## config.mk

```make
export PLATFORM = asap7
export DESIGN_NAME = ir_decode_seq
export DESIGN_NICKNAME = d
export VERILOG_FILES = /design/src/rtl/hmmm_pkg.sv /design/src/rtl/hmmm_cond_eval.sv /design/src/rtl/ir_decode_seq.sv
export SDC_FILE = /design/constraint.sdc
export NUM_CORES = 1
export LEC_CHECK = 0
export BUFFER_PORTS_ARGS = -buffer_cell BUFx4_ASAP7_75t_R
export CAP_MARGIN = 30
export CELL_PAD_IN_SITES_DETAIL_PLACEMENT = 0
export CELL_PAD_IN_SITES_GLOBAL_PLACEMENT = 2
export CORE_MARGIN = 2.5
export CORE_UTILIZATION = 30
export CORNER = TC
export CTS_CLUSTER_DIAMETER = 20
export DETAILED_ROUTE_END_ITERATION = 7
export GPL_TIMING_DRIVEN = 0
export PLACE_DENSITY = 0.87
export SETUP_SLACK_MARGIN = 50.0
export SKIP_LAST_GASP = 1
export SYNTH_ARGS = -nofsm -noshare
export SYNTH_HDL_FRONTEND = slang
export SYNTH_SLANG_ARGS = --single-unit
```

## constraint.sdc

```tcl
# times in ps, capacitances in fF
create_clock -name i_clk -period 690 [get_ports i_clk]
set_input_delay 138 -clock i_clk [delete_from_list [all_inputs] [get_ports i_clk]]
set_output_delay 138 -clock i_clk [all_outputs]
set_load 1 [all_outputs]
```

## src/rtl/hmmm_pkg.sv

```systemverilog
// Shared definitions for the Hmmm core control path: opcodes, ALU op codes,
// sequencer states and the instruction-class decoder.
package hmmm_pkg;

  localparam logic [3:0] OP_SYS    = 4'h0;
  localparam logic [3:0] OP_SETN   = 4'h1;
  localparam logic [3:0] OP_LOADN  = 4'h2;
  localparam logic [3:0] OP_STOREN = 4'h3;
  localparam logic [3:0] OP_ADDN   = 4'h5;
  localparam logic [3:0] OP_ADD    = 4'h6;
  localparam logic [3:0] OP_SUB    = 4'h7;
  localparam logic [3:0] OP_MUL    = 4'h8;
  localparam logic [3:0] OP_DIV    = 4'h9;
  localparam logic [3:0] OP_MOD    = 4'hA;
  localparam logic [3:0] OP_JUMPN  = 4'hB;
  localparam logic [3:0] OP_JEQZN  = 4'hC;
  localparam logic [3:0] OP_JNEZN  = 4'hD;
  localparam logic [3:0] OP_JGTZN  = 4'hE;
  localparam logic [3:0] OP_JLTZN  = 4'hF;

  localparam logic [15:0] INSTR_HALT = 16'h0000;
  localparam logic [15:0] INSTR_NOP  = 16'h6000;
  localparam logic [7:0]  FUNC_JUMPR = 8'h03;

  localparam logic [2:0] ALU_ADD  = 3'd0;
  localparam logic [2:0] ALU_SUB  = 3'd1;
  localparam logic [2:0] ALU_MUL  = 3'd2;
  localparam logic [2:0] ALU_DIV  = 3'd3;
  localparam logic [2:0] ALU_MOD  = 3'd4;
  localparam logic [2:0] ALU_ADDI = 3'd5;
  localparam logic [2:0] ALU_SEXT = 3'd6;

  typedef enum logic [2:0] {
    StIdle, StF0, StF1, StD, StE0, StE1, StE2, StHlt
  } state_e;

  typedef enum logic [3:0] {
    ClsHalt, ClsJumpr, ClsSetn, ClsLoadn, ClsStoren, ClsAddn, ClsNop,
    ClsCopy, ClsAlu, ClsJumpn, ClsCalln, ClsBranch, ClsIllegal
  } instr_cls_e;

  function automatic instr_cls_e decode_cls(input logic [15:0] ir);
    instr_cls_e cls;
    cls = ClsIllegal;
    case (ir[15:12])
      OP_SYS: begin
        if (ir == INSTR_HALT)            cls = ClsHalt;
        else if (ir[7:0] == FUNC_JUMPR)  cls = ClsJumpr;
        else                             cls = ClsIllegal;
      end
      OP_SETN:   cls = ClsSetn;
      OP_LOADN:  cls = ClsLoadn;
      OP_STOREN: cls = ClsStoren;
      OP_ADDN:   cls = ClsAddn;
      OP_ADD: begin
        // 0x6000 would otherwise decode as "copy r0, r0"
        if (ir == INSTR_NOP)         cls = ClsNop;
        else if (ir[3:0] == 4'h0)    cls = ClsCopy;
        else                         cls = ClsAlu;
      end
      OP_SUB, OP_MUL, OP_DIV, OP_MOD: cls = ClsAlu;
      OP_JUMPN:  cls = (ir[11:8] == 4'h0) ? ClsJumpn : ClsCalln;
      OP_JEQZN, OP_JNEZN, OP_JGTZN, OP_JLTZN: cls = ClsBranch;
      default:   cls = ClsIllegal;
    endcase
    return cls;
  endfunction

  function automatic logic [2:0] alu_op_of(input logic [3:0] op);
    logic [2:0] res;
    case (op)
      OP_SUB:  res = ALU_SUB;
      OP_MUL:  res = ALU_MUL;
      OP_DIV:  res = ALU_DIV;
      OP_MOD:  res = ALU_MOD;
      default: res = ALU_ADD;
    endcase
    return res;
  endfunction

endpackage

```

## src/rtl/hmmm_cond_eval.sv

```systemverilog
// Conditional-jump evaluator: decides branch-taken from the jump opcode and
// the zero/negative flags of the register value currently on the bus.
module hmmm_cond_eval
  import hmmm_pkg::*;
(
  input  logic [3:0] i_op,
  input  logic       i_rf_zero,
  input  logic       i_rf_neg,
  output logic       o_taken
);

  always_comb begin
    o_taken = 1'b0;
    case (i_op)
      OP_JEQZN: o_taken = i_rf_zero;
      OP_JNEZN: o_taken = ~i_rf_zero;
      OP_JGTZN: o_taken = ~i_rf_zero & ~i_rf_neg;
      OP_JLTZN: o_taken = i_rf_neg;
      default:  o_taken = 1'b0;
    endcase
  end

endmodule

```

## src/rtl/ir_decode_seq.sv

```systemverilog
// Hmmm instruction decoder and Moore microsequencer (fetch, decode, execute).
// Build option HMMM_ILLEGAL_TRAP_EN: illegal opcodes halt the core instead of acting as NOP.
module ir_decode_seq
  import hmmm_pkg::*;
#(
  parameter int unsigned SEL_W    = 4,
  parameter int unsigned ALU_OP_W = 3
) (
  input  logic                i_clk,
  input  logic                i_rst_n,
  input  logic [15:0]         i_ir_data,
  input  logic                i_mem_ready,
  input  logic                i_rf_zero,
  input  logic                i_rf_neg,
  output logic                o_ir_in,
  output logic                o_ir_out,
  output logic                o_pc_out,
  output logic                o_pc_in,
  output logic                o_pc_inc,
  output logic                o_mar_in,
  output logic                o_mem_out,
  output logic                o_mem_wr,
  output logic                o_rf_out,
  output logic                o_rf_in,
  output logic [SEL_W-1:0]    o_rf_rsel,
  output logic [SEL_W-1:0]    o_rf_wsel,
  output logic                o_alu_a_in,
  output logic                o_alu_b_in,
  output logic                o_alu_out,
  output logic [ALU_OP_W-1:0] o_alu_op,
  output logic                o_halted,
  output logic                o_illegal
);

  state_e     r_state;
  instr_cls_e w_cls;
  logic [3:0] w_op, w_x, w_y, w_z;
  logic       w_taken;

  assign w_op  = i_ir_data[15:12];
  assign w_x   = i_ir_data[11:8];
  assign w_y   = i_ir_data[7:4];
  assign w_z   = i_ir_data[3:0];
  assign w_cls = decode_cls(i_ir_data);

  hmmm_cond_eval u_cond_eval (
    .i_op      (w_op),
    .i_rf_zero (i_rf_zero),
    .i_rf_neg  (i_rf_neg),
    .o_taken   (w_taken)
  );

  always_ff @(posedge i_clk or negedge i_rst_n) begin
    if (!i_rst_n) begin
      r_state <= StIdle;
    end else begin
      case (r_state)
        StIdle: r_state <= StF0;
        StF0:   r_state <= StF1;
        StF1:   if (i_mem_ready) r_state <= StD;
        StD: begin
          case (w_cls)
            ClsHalt: r_state <= StHlt;
            ClsNop:  r_state <= StF0;
            ClsIllegal: begin
`ifdef HMMM_ILLEGAL_TRAP_EN
              r_state <= StHlt;
`else
              r_state <= StF0;
`endif
            end
            default: r_state <= StE0;
          endcase
        end
        StE0: begin
          case (w_cls)
            ClsSetn, ClsLoadn, ClsStoren, ClsAddn, ClsAlu, ClsCalln: r_state <= StE1;
            ClsBranch: r_state <= w_taken ? StE1 : StF0;
            default:   r_state <= StF0;
          endcase
        end
        StE1: begin
          case (w_cls)
            ClsLoadn, ClsStoren: if (i_mem_ready) r_state <= StF0;
            ClsAddn, ClsAlu:     r_state <= StE2;
            default:             r_state <= StF0;
          endcase
        end
        StE2:    r_state <= StF0;
        StHlt:   r_state <= StHlt;
        default: r_state <= StIdle;
      endcase
    end
  end

  // Every strobe is a pure function of the state register and the held IR,
  // so a single case arm per state keeps one bus driver per cycle.
  always_comb begin
    o_ir_in    = 1'b0;
    o_ir_out   = 1'b0;
    o_pc_out   = 1'b0;
    o_pc_in    = 1'b0;
    o_pc_inc   = 1'b0;
    o_mar_in   = 1'b0;
    o_mem_out  = 1'b0;
    o_mem_wr   = 1'b0;
    o_rf_out   = 1'b0;
    o_rf_in    = 1'b0;
    o_rf_rsel  = '0;
    o_rf_wsel  = '0;
    o_alu_a_in = 1'b0;
    o_alu_b_in = 1'b0;
    o_alu_out  = 1'b0;
    o_alu_op   = '0;
    o_halted   = 1'b0;
    o_illegal  = 1'b0;
    unique case (r_state)
      StIdle: ;
      StF0: begin
        o_pc_out = 1'b1;
        o_mar_in = 1'b1;
      end
      StF1: begin
        o_mem_out = 1'b1;
        o_ir_in   = 1'b1;
        o_pc_inc  = 1'b1;
      end
      StD: o_illegal = (w_cls == ClsIllegal);
      StE0: begin
        case (w_cls)
          ClsJumpr: begin
            o_rf_out  = 1'b1;
            o_rf_rsel = SEL_W'(w_x);
            o_pc_in   = 1'b1;
          end
          ClsSetn: begin
            o_ir_out   = 1'b1;
            o_alu_a_in = 1'b1;
          end
          ClsLoadn, ClsStoren: begin
            o_ir_out = 1'b1;
            o_mar_in = 1'b1;
          end
          ClsAddn: begin
            o_rf_out   = 1'b1;
            o_rf_rsel  = SEL_W'(w_x);
            o_alu_a_in = 1'b1;
          end
          ClsCopy: begin
            o_rf_out  = 1'b1;
            o_rf_rsel = SEL_W'(w_y);
            o_rf_in   = 1'b1;
            o_rf_wsel = SEL_W'(w_x);
          end
          ClsAlu: begin
            o_rf_out   = 1'b1;
            o_rf_rsel  = SEL_W'(w_y);
            o_alu_a_in = 1'b1;
          end
          ClsJumpn: begin
            o_ir_out = 1'b1;
            o_pc_in  = 1'b1;
          end
          ClsCalln: begin
            o_pc_out  = 1'b1;
            o_rf_in   = 1'b1;
            o_rf_wsel = SEL_W'(w_x);
          end
          ClsBranch: begin
            o_rf_out  = 1'b1;
            o_rf_rsel = SEL_W'(w_x);
          end
          default: ;
        endcase
      end
      StE1: begin
        case (w_cls)
          ClsSetn: begin
            o_alu_op  = ALU_OP_W'(ALU_SEXT);
            o_alu_out = 1'b1;
            o_rf_in   = 1'b1;
            o_rf_wsel = SEL_W'(w_x);
          end
          ClsLoadn: begin
            o_mem_out = 1'b1;
            o_rf_in   = 1'b1;
            o_rf_wsel = SEL_W'(w_x);
          end
          ClsStoren: begin
            o_rf_out  = 1'b1;
            o_rf_rsel = SEL_W'(w_x);
            o_mem_wr  = 1'b1;
          end
          ClsAddn: begin
            o_ir_out   = 1'b1;
            o_alu_b_in = 1'b1;
          end
          ClsAlu: begin
            o_rf_out   = 1'b1;
            o_rf_rsel  = SEL_W'(w_z);
            o_alu_b_in = 1'b1;
          end
          ClsCalln, ClsBranch: begin
            o_ir_out = 1'b1;
            o_pc_in  = 1'b1;
          end
          default: ;
        endcase
      end
      StE2: begin
        case (w_cls)
          ClsAddn: begin
            o_alu_op  = ALU_OP_W'(ALU_ADDI);
            o_alu_out = 1'b1;
            o_rf_in   = 1'b1;
            o_rf_wsel = SEL_W'(w_x);
          end
          ClsAlu: begin
            o_alu_op  = ALU_OP_W'(alu_op_of(w_op));
            o_alu_out = 1'b1;
            o_rf_in   = 1'b1;
            o_rf_wsel = SEL_W'(w_x);
          end
          default: ;
        endcase
      end
      StHlt: o_halted = 1'b1;
    endcase
  end

endmodule
```

==> After elaboration in Yosys (flattened, before gate mapping) <==
Cells that the tools add are included.
{ "word_totals": {"ff_bits": 3, "out_inout_bits": 26, "elab_cells": 120} }
{ "op_classes": {"n_eq_ne": 37, "mux": 54, "n_bitwise": 3, "reduce_logical": 25} }
{ "ops": {"columns": ["op", "n"], "rows": [
  ["$eq 4x4->1 const B", 13],
  ["$pmux 4 s9", 1],
  ["$pmux 3 s2", 5],
  ["$eq 4x3->1 const B", 7],
  ["$mux 4", 7],
  ["$pmux 4 s2", 3],
  ["$mux 1", 21],
  ["$pmux 3 s7", 1],
  ["$reduce_or 2->1", 10],
  ["$eq 16x15->1 const B", 1],
  ["$eq 4x2->1 const B", 4],
  ["$logic_not 16->1", 1],
  ["$logic_not 4->1", 4],
  ["$pmux 1 s2", 7],
  ["$eq 3x3->1 const B", 4],
  ["$mux 3", 4],
  ["$pmux 3 s4", 1],
  ["$pmux 4 s3", 1],
  ["$reduce_or 4->1", 3],
  ["$reduce_or 3->1", 3],
  ["$eq 4x1->1 const B", 2],
  ["$eq 8x2->1 const B", 1],
  ["$eq 3x2->1 const B", 2],
  ["$reduce_or 6->1", 1],
  ["other kinds (11)", 12]
]} }

==> Depth between registers and ports, before layout <==
Gate-level depths: netlist of run 1.
{ "depth": {"ltp_word": 8, "depth_mapped": 7, "ltp_nobuf": 5} }

==> Modules after synthesis <==
Synthesis of run 1 repeated with hierarchy kept, for this count alone.
{ "unflattened": {"cells_unflattened": 147, "hier_area_um2": 14.813} }
{ "modules_own_cells": {"columns": ["module", "instances", "cells_per_inst", "area_each_um2"], "rows": [
  ["ir_decode_seq", 1, 137, 13.793],
  ["hmmm_cond_eval", 1, 10, 1.021]
]} }

==> Worst setup path before layout of run 1 <==
Ideal clock, no wire load.
{ "synth_path": {"path_kind": "input to output", "startpoint": "in i_ir_data[8]", "endpoint": "out o_rf_rsel[0]", "t_arrival_ps": 329.2, "required_time_ps": 552.0, "path_slack_ps": 222.8, "stages": 5, "n_path_buf": 0, "cell_sequence": "OR4x1 -> OR3x1 -> AO221x1 -> AND2x2 -> AO222x2"} }
{ "synth_between": {"elab_chain_len": 7} }
{ "synth_lines": {"columns": ["item", "line", "rtl"], "rows": [
  ["start: declaration", "ir_decode_seq.sv:11", "input logic [15:0] i_ir_data,"],
  ["$eq 16x15->1 (tied with other cells)", "hmmm_pkg.sv:57", "if (ir == INSTR_NOP) cls = ClsNop;"],
  ["$mux 4 (tied with other cells)", "hmmm_pkg.sv:57", null],
  ["$pmux 4 s9", "hmmm_pkg.sv:45", "case (ir[15:12])"],
  ["$eq 4x3->1 (tied with other cells)", "ir_decode_seq.sv:130", "case (w_cls)"],
  ["$reduce_or 3->1 (no line) / $reduce_or 2->1 (equally long branches)", null, null],
  ["$pmux 4 s2", "ir_decode_seq.sv:130", null],
  ["$pmux 4 s2 *", "ir_decode_seq.sv:117", "unique case (r_state)"],
  ["end: declaration", "ir_decode_seq.sv:25", "output logic [SEL_W-1:0] o_rf_rsel,"]
]} }
Every way passes the cells marked *; elsewhere a longest branch is shown, timed or not.

==> Final worst setup path of run 1 <==
{ "layout_path": {"startpoint": "in i_ir_data[8]", "endpoint": "out o_rf_rsel[3]"} }
{ "layout_between": {"elab_chain_len": 7} }
{ "layout_lines": {"columns": ["item", "line"], "rows": [
  ["$eq 16x15->1 (tied with other cells)", "hmmm_pkg.sv:57"],
  ["$mux 4 (tied with other cells)", "hmmm_pkg.sv:57"],
  ["$pmux 4 s9 *", "hmmm_pkg.sv:45"],
  ["$eq 4x3->1 (tied with other cells)", "ir_decode_seq.sv:130"],
  ["$reduce_or 3->1 (no line) / $reduce_or 2->1 (equally long branches)", null],
  ["$pmux 4 s2", "ir_decode_seq.sv:130"],
  ["$pmux 4 s2 *", "ir_decode_seq.sv:117"]
]} }
Marked as above.

==> results of run 1 <==
-- path summary, 6_finish.rpt --
kind | endpoint | from | slack (ps) | depth (start not counted)
max | o_rf_rsel[3] | i_ir_data[8] | 159 | 7
max reg2reg | r_state[2] | r_state[0] | 442 | 6
min reg2reg | r_state[1] | r_state[2] | 96 | 2
max in group asynchronous | r_state[2] | i_rst_n | 578 | 1
min | r_state[1] | r_state[2] | 96 | 2
min in group asynchronous | r_state[1] | i_rst_n | 99 | 1
-- layer usage --
metal  up-vias  wire [um]  global-route usage (%)
M7           -          0                       0
M6           0          0                       0
M5           0         41                    2.19
M4          37         60                    2.55
M3         112        222                    7.96
M2         758        146                    7.12
M1         596          -                       -
-- cells in the final DEF, fill, tap and decap left out, types with 3 or more instances in the layout --
cell type / count
OAI21x1: 3
INVx1: 8
AO222x2: 4
OR4x1: 6
NAND2x1: 5
OA21x2: 14
AND2x2: 16
AO21x1: 10
OA211x2: 5
NOR2x1: 4
BUFx4: 46
BUFx4f: 3
AO221x1: 3
TIEHIx1: 3
AND3x1: 11
DFFASRHQNx1: 3
OR3x1: 7
BUFx2: 6
OR2x2: 6
-- through the flow --
stage / hold WS, ps / worst slack, ps
after floorplan: 93.2 / 223
after global placement: 97.4 / 158
after detailed placement: 97.6 / 158
after CTS: 96.8 / 158
after global routing: 96.4 / 153
final: 96.4 / 159
-- synth_stat cells (all sizes together) --
library cell / n
AO222: 4
AO33: 2
AND3: 13
BUF: 8
AND2: 16
OAI21: 3
NAND2: 5
NOR3: 1
AOI21: 1
AO32: 1
OR3: 7
INV: 11
AO21: 10
TIEHI: 1
AND5: 1
OA31: 2
XOR2: 2
NOR2: 4
OA211: 5
DFFASRHQN: 3
OR2: 6
OA21: 14
AO221: 3
OR4: 7
AND4: 2
-- layout make-up --
class                           count  share of cell area, %
Tie cell                            3                  0.641
Timing Repair Buffer               46                   22.9
Tap cell                           48                   6.84
Multi-Input combinational cell    109                   55.5
Clock buffer                        4                   1.42
Buffer                              8                   4.27
Sequential cell                     3                   5.56
Inverter                           11                   2.85
-- where the power goes --
part           internal (mW)  switching, mW
sequential           0.00898        0.00108
combinational         0.0410         0.0319
clock                0.00576        0.00265
total                 0.0558         0.0357
-- cell families after synthesis --
| group | synth area share [%] |
|---|---|
| AOI/OAI and AO/OA | 38.1 |
| xor gates and xnor gates | 2.29 |
| DFF | 8.13 |
| buffers and inverters | 10.4 |
| other | 0.313 |
| and+or+nand+nor | 40.7 |
-- worst reg2reg max path: stages, from the launching register on --
cell and delay (ps):
DFFASRHQNx1 59, BUFx4f 29, INVx2 17, AND3x2 42
OA31x2 40, OR3x1 17, AO221x1 27
==> results.toml, run 1 <==
[status]
outcome = "completed"

[clock_network]
h-tree-depth = 1
root_buffer = "BUFx2"
clk_pin_slew_worst_paths_ps = 9
hold_buffers = 0
cts_setup_buffers = 0
cts_tree = "built"
cts_made_buffers = 3
cts_resized = 0
cts_buffer_depth = 2
insertion_delay_ps = 34
cts_sinks = 3

[place]
port_buffers = 46
gp_congestion = 0.492
post-dp-hpwl_um = 411
postPlaceCellArea_sq_um = 20.2
dp.cells = 228

[critical_path]
critPathMaxFanout = 7
crit_path_start_kind = "input pin"
critPathTopFamily = "simple AND/OR/NAND/NOR gates"
required_ps = 552
crit_chain = "BUFx4 > OR4x1 > OR3x1 > AO221x1 > AND2x2 > AO222x2 > BUFx4"
arrival_ps = 393
crit_buf_inv = 2
worstSetupEndpointType = "primary output"
critPathSlowestCell = "OR4x1"
path_class = "in -> out"
worst_path_largest_cell_delay_ps = 55
cp_common_cell = "BUFx4"

[floorplanning]
initial_core_util_pct = 32.0
die_w_um = 11.8
die_height_um = 11.8
coreArea_sq_um = 43.7
dieArea_sq_um = 140
row_count = 24
ioPinCount = 47

[cells_and_area]
fin_util_pct = 46.8
area_growth_syn_to_layout_pct = 46.2
fin_nets = 206
drive_above_1_share_pct = 62.5
largest_register_ffs = 3
regMostFlops = "r_state"
fillers = 261
reg_top3 = "r_state x3"
final_cells = 232
design_area_sq_um = 20.5
seqCellArea_sq_um = 1.14
insertedDiodeCount = 0
multiInputGateArea_sq_um = 11.4

[synthesis]
synth_seq_cells = 3
yosysWarningCount = 1
yosysTopAreaCell = "OA21x2"
syn_inst = 132
synth_area_leaders = "OA21x2, AND2x2, DFFASRHQNx1, AND3x1, AO21x1"
synth_cell_types = 33
synth_area_sq_um = 14.0
avgSynthCellArea_sq_um = 0.106
synth-seq-area-share_pct = 8.13
yosysTopAreaCellShare_pct = 10.2

[sta]
setup_violations = 0
finalSetupTns_ps = 0
fin_crit_ps = 531
slew_viol_final = 0
timing.final.crit_share_pct = 77.0
max_slew_margin_pct = 83.2
worst_pin_slew_ps = 53.9
clock-skew-final_ps = 1.19
hold_viol = 0
rsz0062_at_grt = "false"
clock.fmax_mhz = 1880

[grt]
grt_max_degree = 11
overflow = 0
grtUsageTotal_pct = 4.04
grt_pass1_vias = 1487
grt_pass1_wl_um = 721

[power]
power.density_nw_per_um2 = 4470
ir_drop_v = 0.000698
p_total_mw = 0.0915
p_leak_nw = 22.0

[worst_hold_path]
hp-class = "reg -> reg"

[drt]
ant_nets = 0
vias = 1503
post_drt_wl_per_cell_um = 2.03
drt_wl_total_um = 470
vias_per_cell = 6.48
drtIter0Drc = 61
drc = 0
dr.pass1.iters = 4

[run]
maxCapViolations = 0
Power figures use the tool's default switching activity.
==> inputs of run 2 (changes only) <==
ABC_AREA = 1   (was unset)
CORE_UTILIZATION = 26   (was 30)
PLACE_DENSITY = 0.77   (was 0.87)
clock period = 440 ps   (was 690 ps; I/O delays follow)
==> results.toml, run 2 <==
[floorplanning]
row_count = 29
coreArea_sq_um = 63.4
die_height_um = 13.1
dieArea_sq_um = 173
initial_core_util_pct = 27.2
die_w_um = 13.1
ioPinCount = 47

[cells_and_area]
insertedDiodeCount = 0
fin_nets = 262
regMostFlops = "r_state"
final_cells = 298
final_common_cell = "BUFx4"
largest_register_ffs = 3
reg_top3 = "r_state x3"
drive_above_1_share_pct = 53.3
final_cell_mix = "BUFx4, NOR2x1, INVx1"
area_growth_syn_to_layout_pct = 53.3
fillers = 386

[critical_path]
critPathSlowestCell = "OA21x2"
crit_chain = "BUFx4 > INVx3 > NAND2x2 > BUFx6f > NOR2x2 > AND3x4 > AOI21x1 > OA21x2 > AOI21x1 > BUFx4"
arrival_ps = 295
path_class = "in -> out"
crit_path_start_kind = "input pin"
required_ps = 352
critPathMaxFanout = 5
worstSetupEndpointType = "primary output"
worst_path_largest_cell_delay_ps = 35

[drt]
ant_nets = 0
drt_wl_total_um = 526
post_drt_wl_per_cell_um = 1.77
dr.pass1.iters = 3
drtIter0Drc = 24
vias_per_cell = 5.41
drc = 0
vias = 1611

[synthesis]
synth_async_sr_flop_share_pct = 100
syn_inst = 171
synth.most_common_cell = "NOR2x1"
yosysTopAreaCellShare_pct = 14.2
yosysTopAreaCell = "NOR2x1"
synth-seq-area-share_pct = 6.59
synth_top_cells_by_count = "NOR2x1, INVx1, NAND2x1, AND2x2, AOI21x1"
synth_seq_cells = 3
yosysWarningCount = 1
synth_cell_types = 29
synth_area_leaders = "NOR2x1, AOI21x1, NAND2x1, AND2x2, NAND2x2"
avgSynthCellArea_sq_um = 0.101
synth_area_sq_um = 17.2
ys.flop_type = "DFFASRHQNx1"

[sta]
rsz0062_at_grt = "false"
clock.fmax_mhz = 2610
worst_pin_slew_ps = 58.7
timing.final.crit_share_pct = 86.9
fin_crit_ps = 383
hold_slack_ps = 48.4
clock-skew-final_ps = 1.44
slew_viol_final = 0
finalSetupTns_ps = 0
setup_violations = 0
hold_viol = 0
max_slew_margin_pct = 81.6

[clock_network]
cts_buffer_depth = 2
h-tree-depth = 1
cts_tree = "built"
hold_buffers = 0
root_buffer = "BUFx2"
cts_sinks = 3
clk_pin_slew_worst_paths_ps = 10
insertion_delay_ps = 35
cts_made_buffers = 3

[grt]
grt_pass1_wl_um = 826
grtUsageTotal_pct = 3.64
overflow = 0
grt_max_degree = 11
grt_pass1_vias = 1600

[status]
outcome = "completed"

[place]
dp.cells = 276
post-dp-hpwl_um = 450
gp_congestion = 0.531
port_buffers = 45

[power]
p_leak_nw = 27.5
ir_drop_v = 0.000967
power.density_nw_per_um2 = 5870

[run]
maxCapViolations = 0

[worst_hold_path]
hp-class = "in -> async"
==> run 2: changes by cell type after synthesis, sizes merged, moves of 4 or more <==
cell	before	now
NOR2	4	31
NAND2	5	26
INV	11	27
AOI21	1	13
OA21	14	6
OAI21	3	11
AND3	13	6
OR4	7	0
OR2	6	0
AOI22	0	5
AO222	4	0
OA211	5	1
OR3	7	3
==> run 2: area by class of cell <==
type | count | area [sq um] | area share (%)
Clock buffer | 4 | 0.292 | 1.10
Multi-Input combinational cell | 134 | 14.7 | 55.7
Buffer | 6 | 0.642 | 2.43
Tie cell | 3 | 0.131 | 0.496
Sequential cell | 3 | 1.14 | 4.30
Inverter | 27 | 1.41 | 5.35
Timing Repair Buffer | 63 | 6.42 | 24.3
Tap cell | 58 | 1.69 | 6.39
==> run 2: kinds of logic (layout without fill, tap and decap cells) <==
logic type / count (synthesis) / in the layout / synth area share, %
other: 1 / 3 / 0.254
buffers and inverters: 33 / 100 / 11.6
DFF: 3 / 3 / 6.59
and+or+nand+nor: 86 / 86 / 49.7
AOI/OAI and AO/OA: 48 / 48 / 31.9
==> run 2: path summary, 6_finish.rpt <==
kind                               start           end  slack [ps]  cells past startpoint
hold reg to reg               r_state[0]    r_state[0]          76                      2
max in group asynchronous        i_rst_n    r_state[1]         378                      1
setup / recovery           i_ir_data[14]  o_rf_wsel[0]          57                     10
min in group i_clk            r_state[0]    r_state[0]          76                      2
hold / removal                   i_rst_n    r_state[0]          48                      1
setup reg to reg              r_state[1]    r_state[2]         164                      8
==> run 2: what timing repair did <==
item                                    in CTS  in global routing
endpoints found under the setup margin      11                 12
gates resized for setup                     10                 11
pin swaps                                   16                  9
gates cloned                                 0                  0
setup buffers                                9                  9
==> run 2: where the power goes <==
| group | internal, mW | switching [mW] | total (mW) |
|---|---|---|---|
| Combinational | 0.0628 | 0.0612 | 0.124 |
| Sequential | 0.0140 | 0.00379 | 0.0178 |
| Clock | 0.00905 | 0.00444 | 0.0135 |
==> run 2: metal layers <==
layer	GRT usage [%]	wire, um	vias up
M7	0	0	-
M6	0	0	0
M5	1.15	29	0
M4	1.67	47	21
M3	6.79	230	69
M2	8.06	219	835
M1	-	-	686
==> run 2: metrics by stage <==
step	utilization (%)	total power, mW	setup WS (ps)	instance area [sq um]
finish	41.7	0.155	57.4	26.4
global route	41.7	0.163	49.7	26.4
CTS	39.6	0.148	50.9	25.1
detailed placement	37.2	0.132	16.6	23.6
global placement	37.2	0.131	16.2	23.6
floorplan	-	0.0948	89.3	17.3
==> run 2: worst max-delay path: cells and delay by family <==
kind | cells | cell delay (ps)
and+or+nand+nor | 3 | 56
AOI/OAI and AO/OA | 3 | 61
buffers and inverters | 4 | 87
==> inputs of run 3 (changes only) <==
CELL_PAD_IN_SITES_DETAIL_PLACEMENT = 1   (was 0)
==> results.toml, run 3 (same netlist as run 2, synthesis figures left out) <==
[power]
p_clk_share_pct = 8.5
seqPwrFrac_pct = 11.5
ir_drop_v = 0.00110
p_int_mw = 0.0854
p_total_mw = 0.154
switching_share_pct = 44.7
p_leak_nw = 27.7
comb_power_share_pct = 80.0
p_sw_mw = 0.0689
power.density_nw_per_um2 = 5810

[critical_path]
worstSetupEndpointType = "primary output"
critPathMaxFanout = 6
path_class = "in -> out"
arrival_ps = 294
required_ps = 352
crit_path_start_kind = "input pin"

[grt]
grt_pass1_wl_um = 824
grtUsageTotal_pct = 3.61
grt_pass1_vias = 1607
grt_max_degree = 11
overflow = 0

[run]
maxCapViolations = 0

[sta]
clock-skew-final_ps = 1.26
finalWorstSetupSlack_ps = 58.2
setup_violations = 0
max_slew_margin_pct = 82.0
fin_crit_ps = 382
slew_viol_final = 0
timing.final.crit_share_pct = 86.8
rsz0062_at_grt = "false"
finalSetupTns_ps = 0
clock.fmax_mhz = 2620
worst_pin_slew_ps = 57.6
hold_viol = 0

[drt]
wl_m3_um = 249
ant_nets = 0
dr.max_layer_used = "M5"
dr.pass1.iters = 3
wl_m2_um = 203
vias = 1610
drc = 0
vias_per_cell = 5.38
drtIter0Drc = 19
route.m4.wl_um = 55
post_drt_wl_per_cell_um = 1.79
drt_wl_total_um = 536

[clock_network]
clk_pin_slew_worst_paths_ps = 10
cts_sinks = 3
cts_buffer_depth = 2
root_buffer = "BUFx2"
insertion_delay_ps = 34
cts_tree = "built"
h-tree-depth = 1
cts_made_buffers = 3

[cells_and_area]
largest_register_ffs = 3
reg_top3 = "r_state x3"
insertedDiodeCount = 0
final_cell_mix = "BUFx4, NOR2x1, INVx1"
fin_nets = 263
drive_above_1_share_pct = 53.9
regMostFlops = "r_state"
final_cells = 299
final_common_cell = "BUFx4"
area_growth_syn_to_layout_pct = 54.0

[place]
place_ws_ps = 17.6
dp.cells = 276
post-dp-hpwl_um = 454
gp_congestion = 0.531
port_buffers = 45

[floorplanning]
die_w_um = 13.1
die_height_um = 13.1
initial_core_util_pct = 27.2
ioPinCount = 47
coreArea_sq_um = 63.4
dieArea_sq_um = 173
row_count = 29

[status]
outcome = "completed"

[worst_hold_path]
hp-class = "in -> async"
run 3: critical path, cell delays in order:
cell	delay, ps
BUFx4	24
NOR2x2	15
NAND2x2	15
NOR2x1	15
OR3x1	30
BUFx3	25
OA21x2	38
NAND2x2	16
BUFx4	25
run 3: per-stage QoR:
| step | instance area, sq um | utilization (%) | hold WS [ps] |
|---|---|---|---|
| 5_1_grt | 26.6 | 41.9 | 48.7 |
| 3_3_place_gp | 23.6 | 37.2 | 75.2 |
| 4_1_cts | 25.1 | 39.6 | 49.4 |
| 2_1_floorplan | 17.3 | - | 66.8 |
| 3_5_place_dp | 23.6 | 37.2 | 76.3 |
| 6_report | 26.6 | 41.9 | 49.7 |
run 3: area by class of cell:
cell class | instances | area (sq um)
Inverter | 27 | 1.44
Clock buffer | 4 | 0.292
Buffer | 6 | 0.642
Fill cell | 463 | 36.9
Timing Repair Buffer | 64 | 6.44
Sequential cell | 3 | 1.14
Tap cell | 58 | 1.69
Multi-Input combinational cell | 134 | 14.8
Tie cell | 3 | 0.131
run 3: repair_timing:
action	in CTS	in global routing
pin swaps	15	14
setup buffers	9	10
hold buffers	0	0
gates resized for setup	8	16
endpoints found under the setup margin	11	11
run 3: path summary, 6_finish.rpt:
check                             start         end  slack [ps]  depth (start not counted)
min reg2reg                  r_state[0]  r_state[0]          76                          2
max                        i_ir_data[9]     o_rf_in          58                          9
min in group i_clk           r_state[0]  r_state[0]          76                          2
max in group asynchronous       i_rst_n  r_state[1]         377                          1
max reg2reg                  r_state[1]  r_state[2]         166                          8
min                             i_rst_n  r_state[2]          50                          1
run 3: per-layer routing:
| metal | vias to the layer above | GRT usage, % |
|---|---|---|
| M7 | - | 0 |
| M1 | 688 | - |
| M2 | 835 | 7.59 |
| M6 | 0 | 0 |
| M5 | 0 | 1.19 |
| M4 | 23 | 1.73 |
| M3 | 64 | 6.98 |
run 3: power by group through the flow:
stage	sequential [mW]	combinational, mW	clock [mW]
5_1_grt	0.0180	0.130	0.0136
4_1_cts	0.0189	0.116	0.0132
2_1_floorplan	0.0184	0.0764	0
3_5_place_dp	0.0191	0.112	0
6_report	0.0178	0.123	0.0131
3_3_place_gp	0.0191	0.112	0
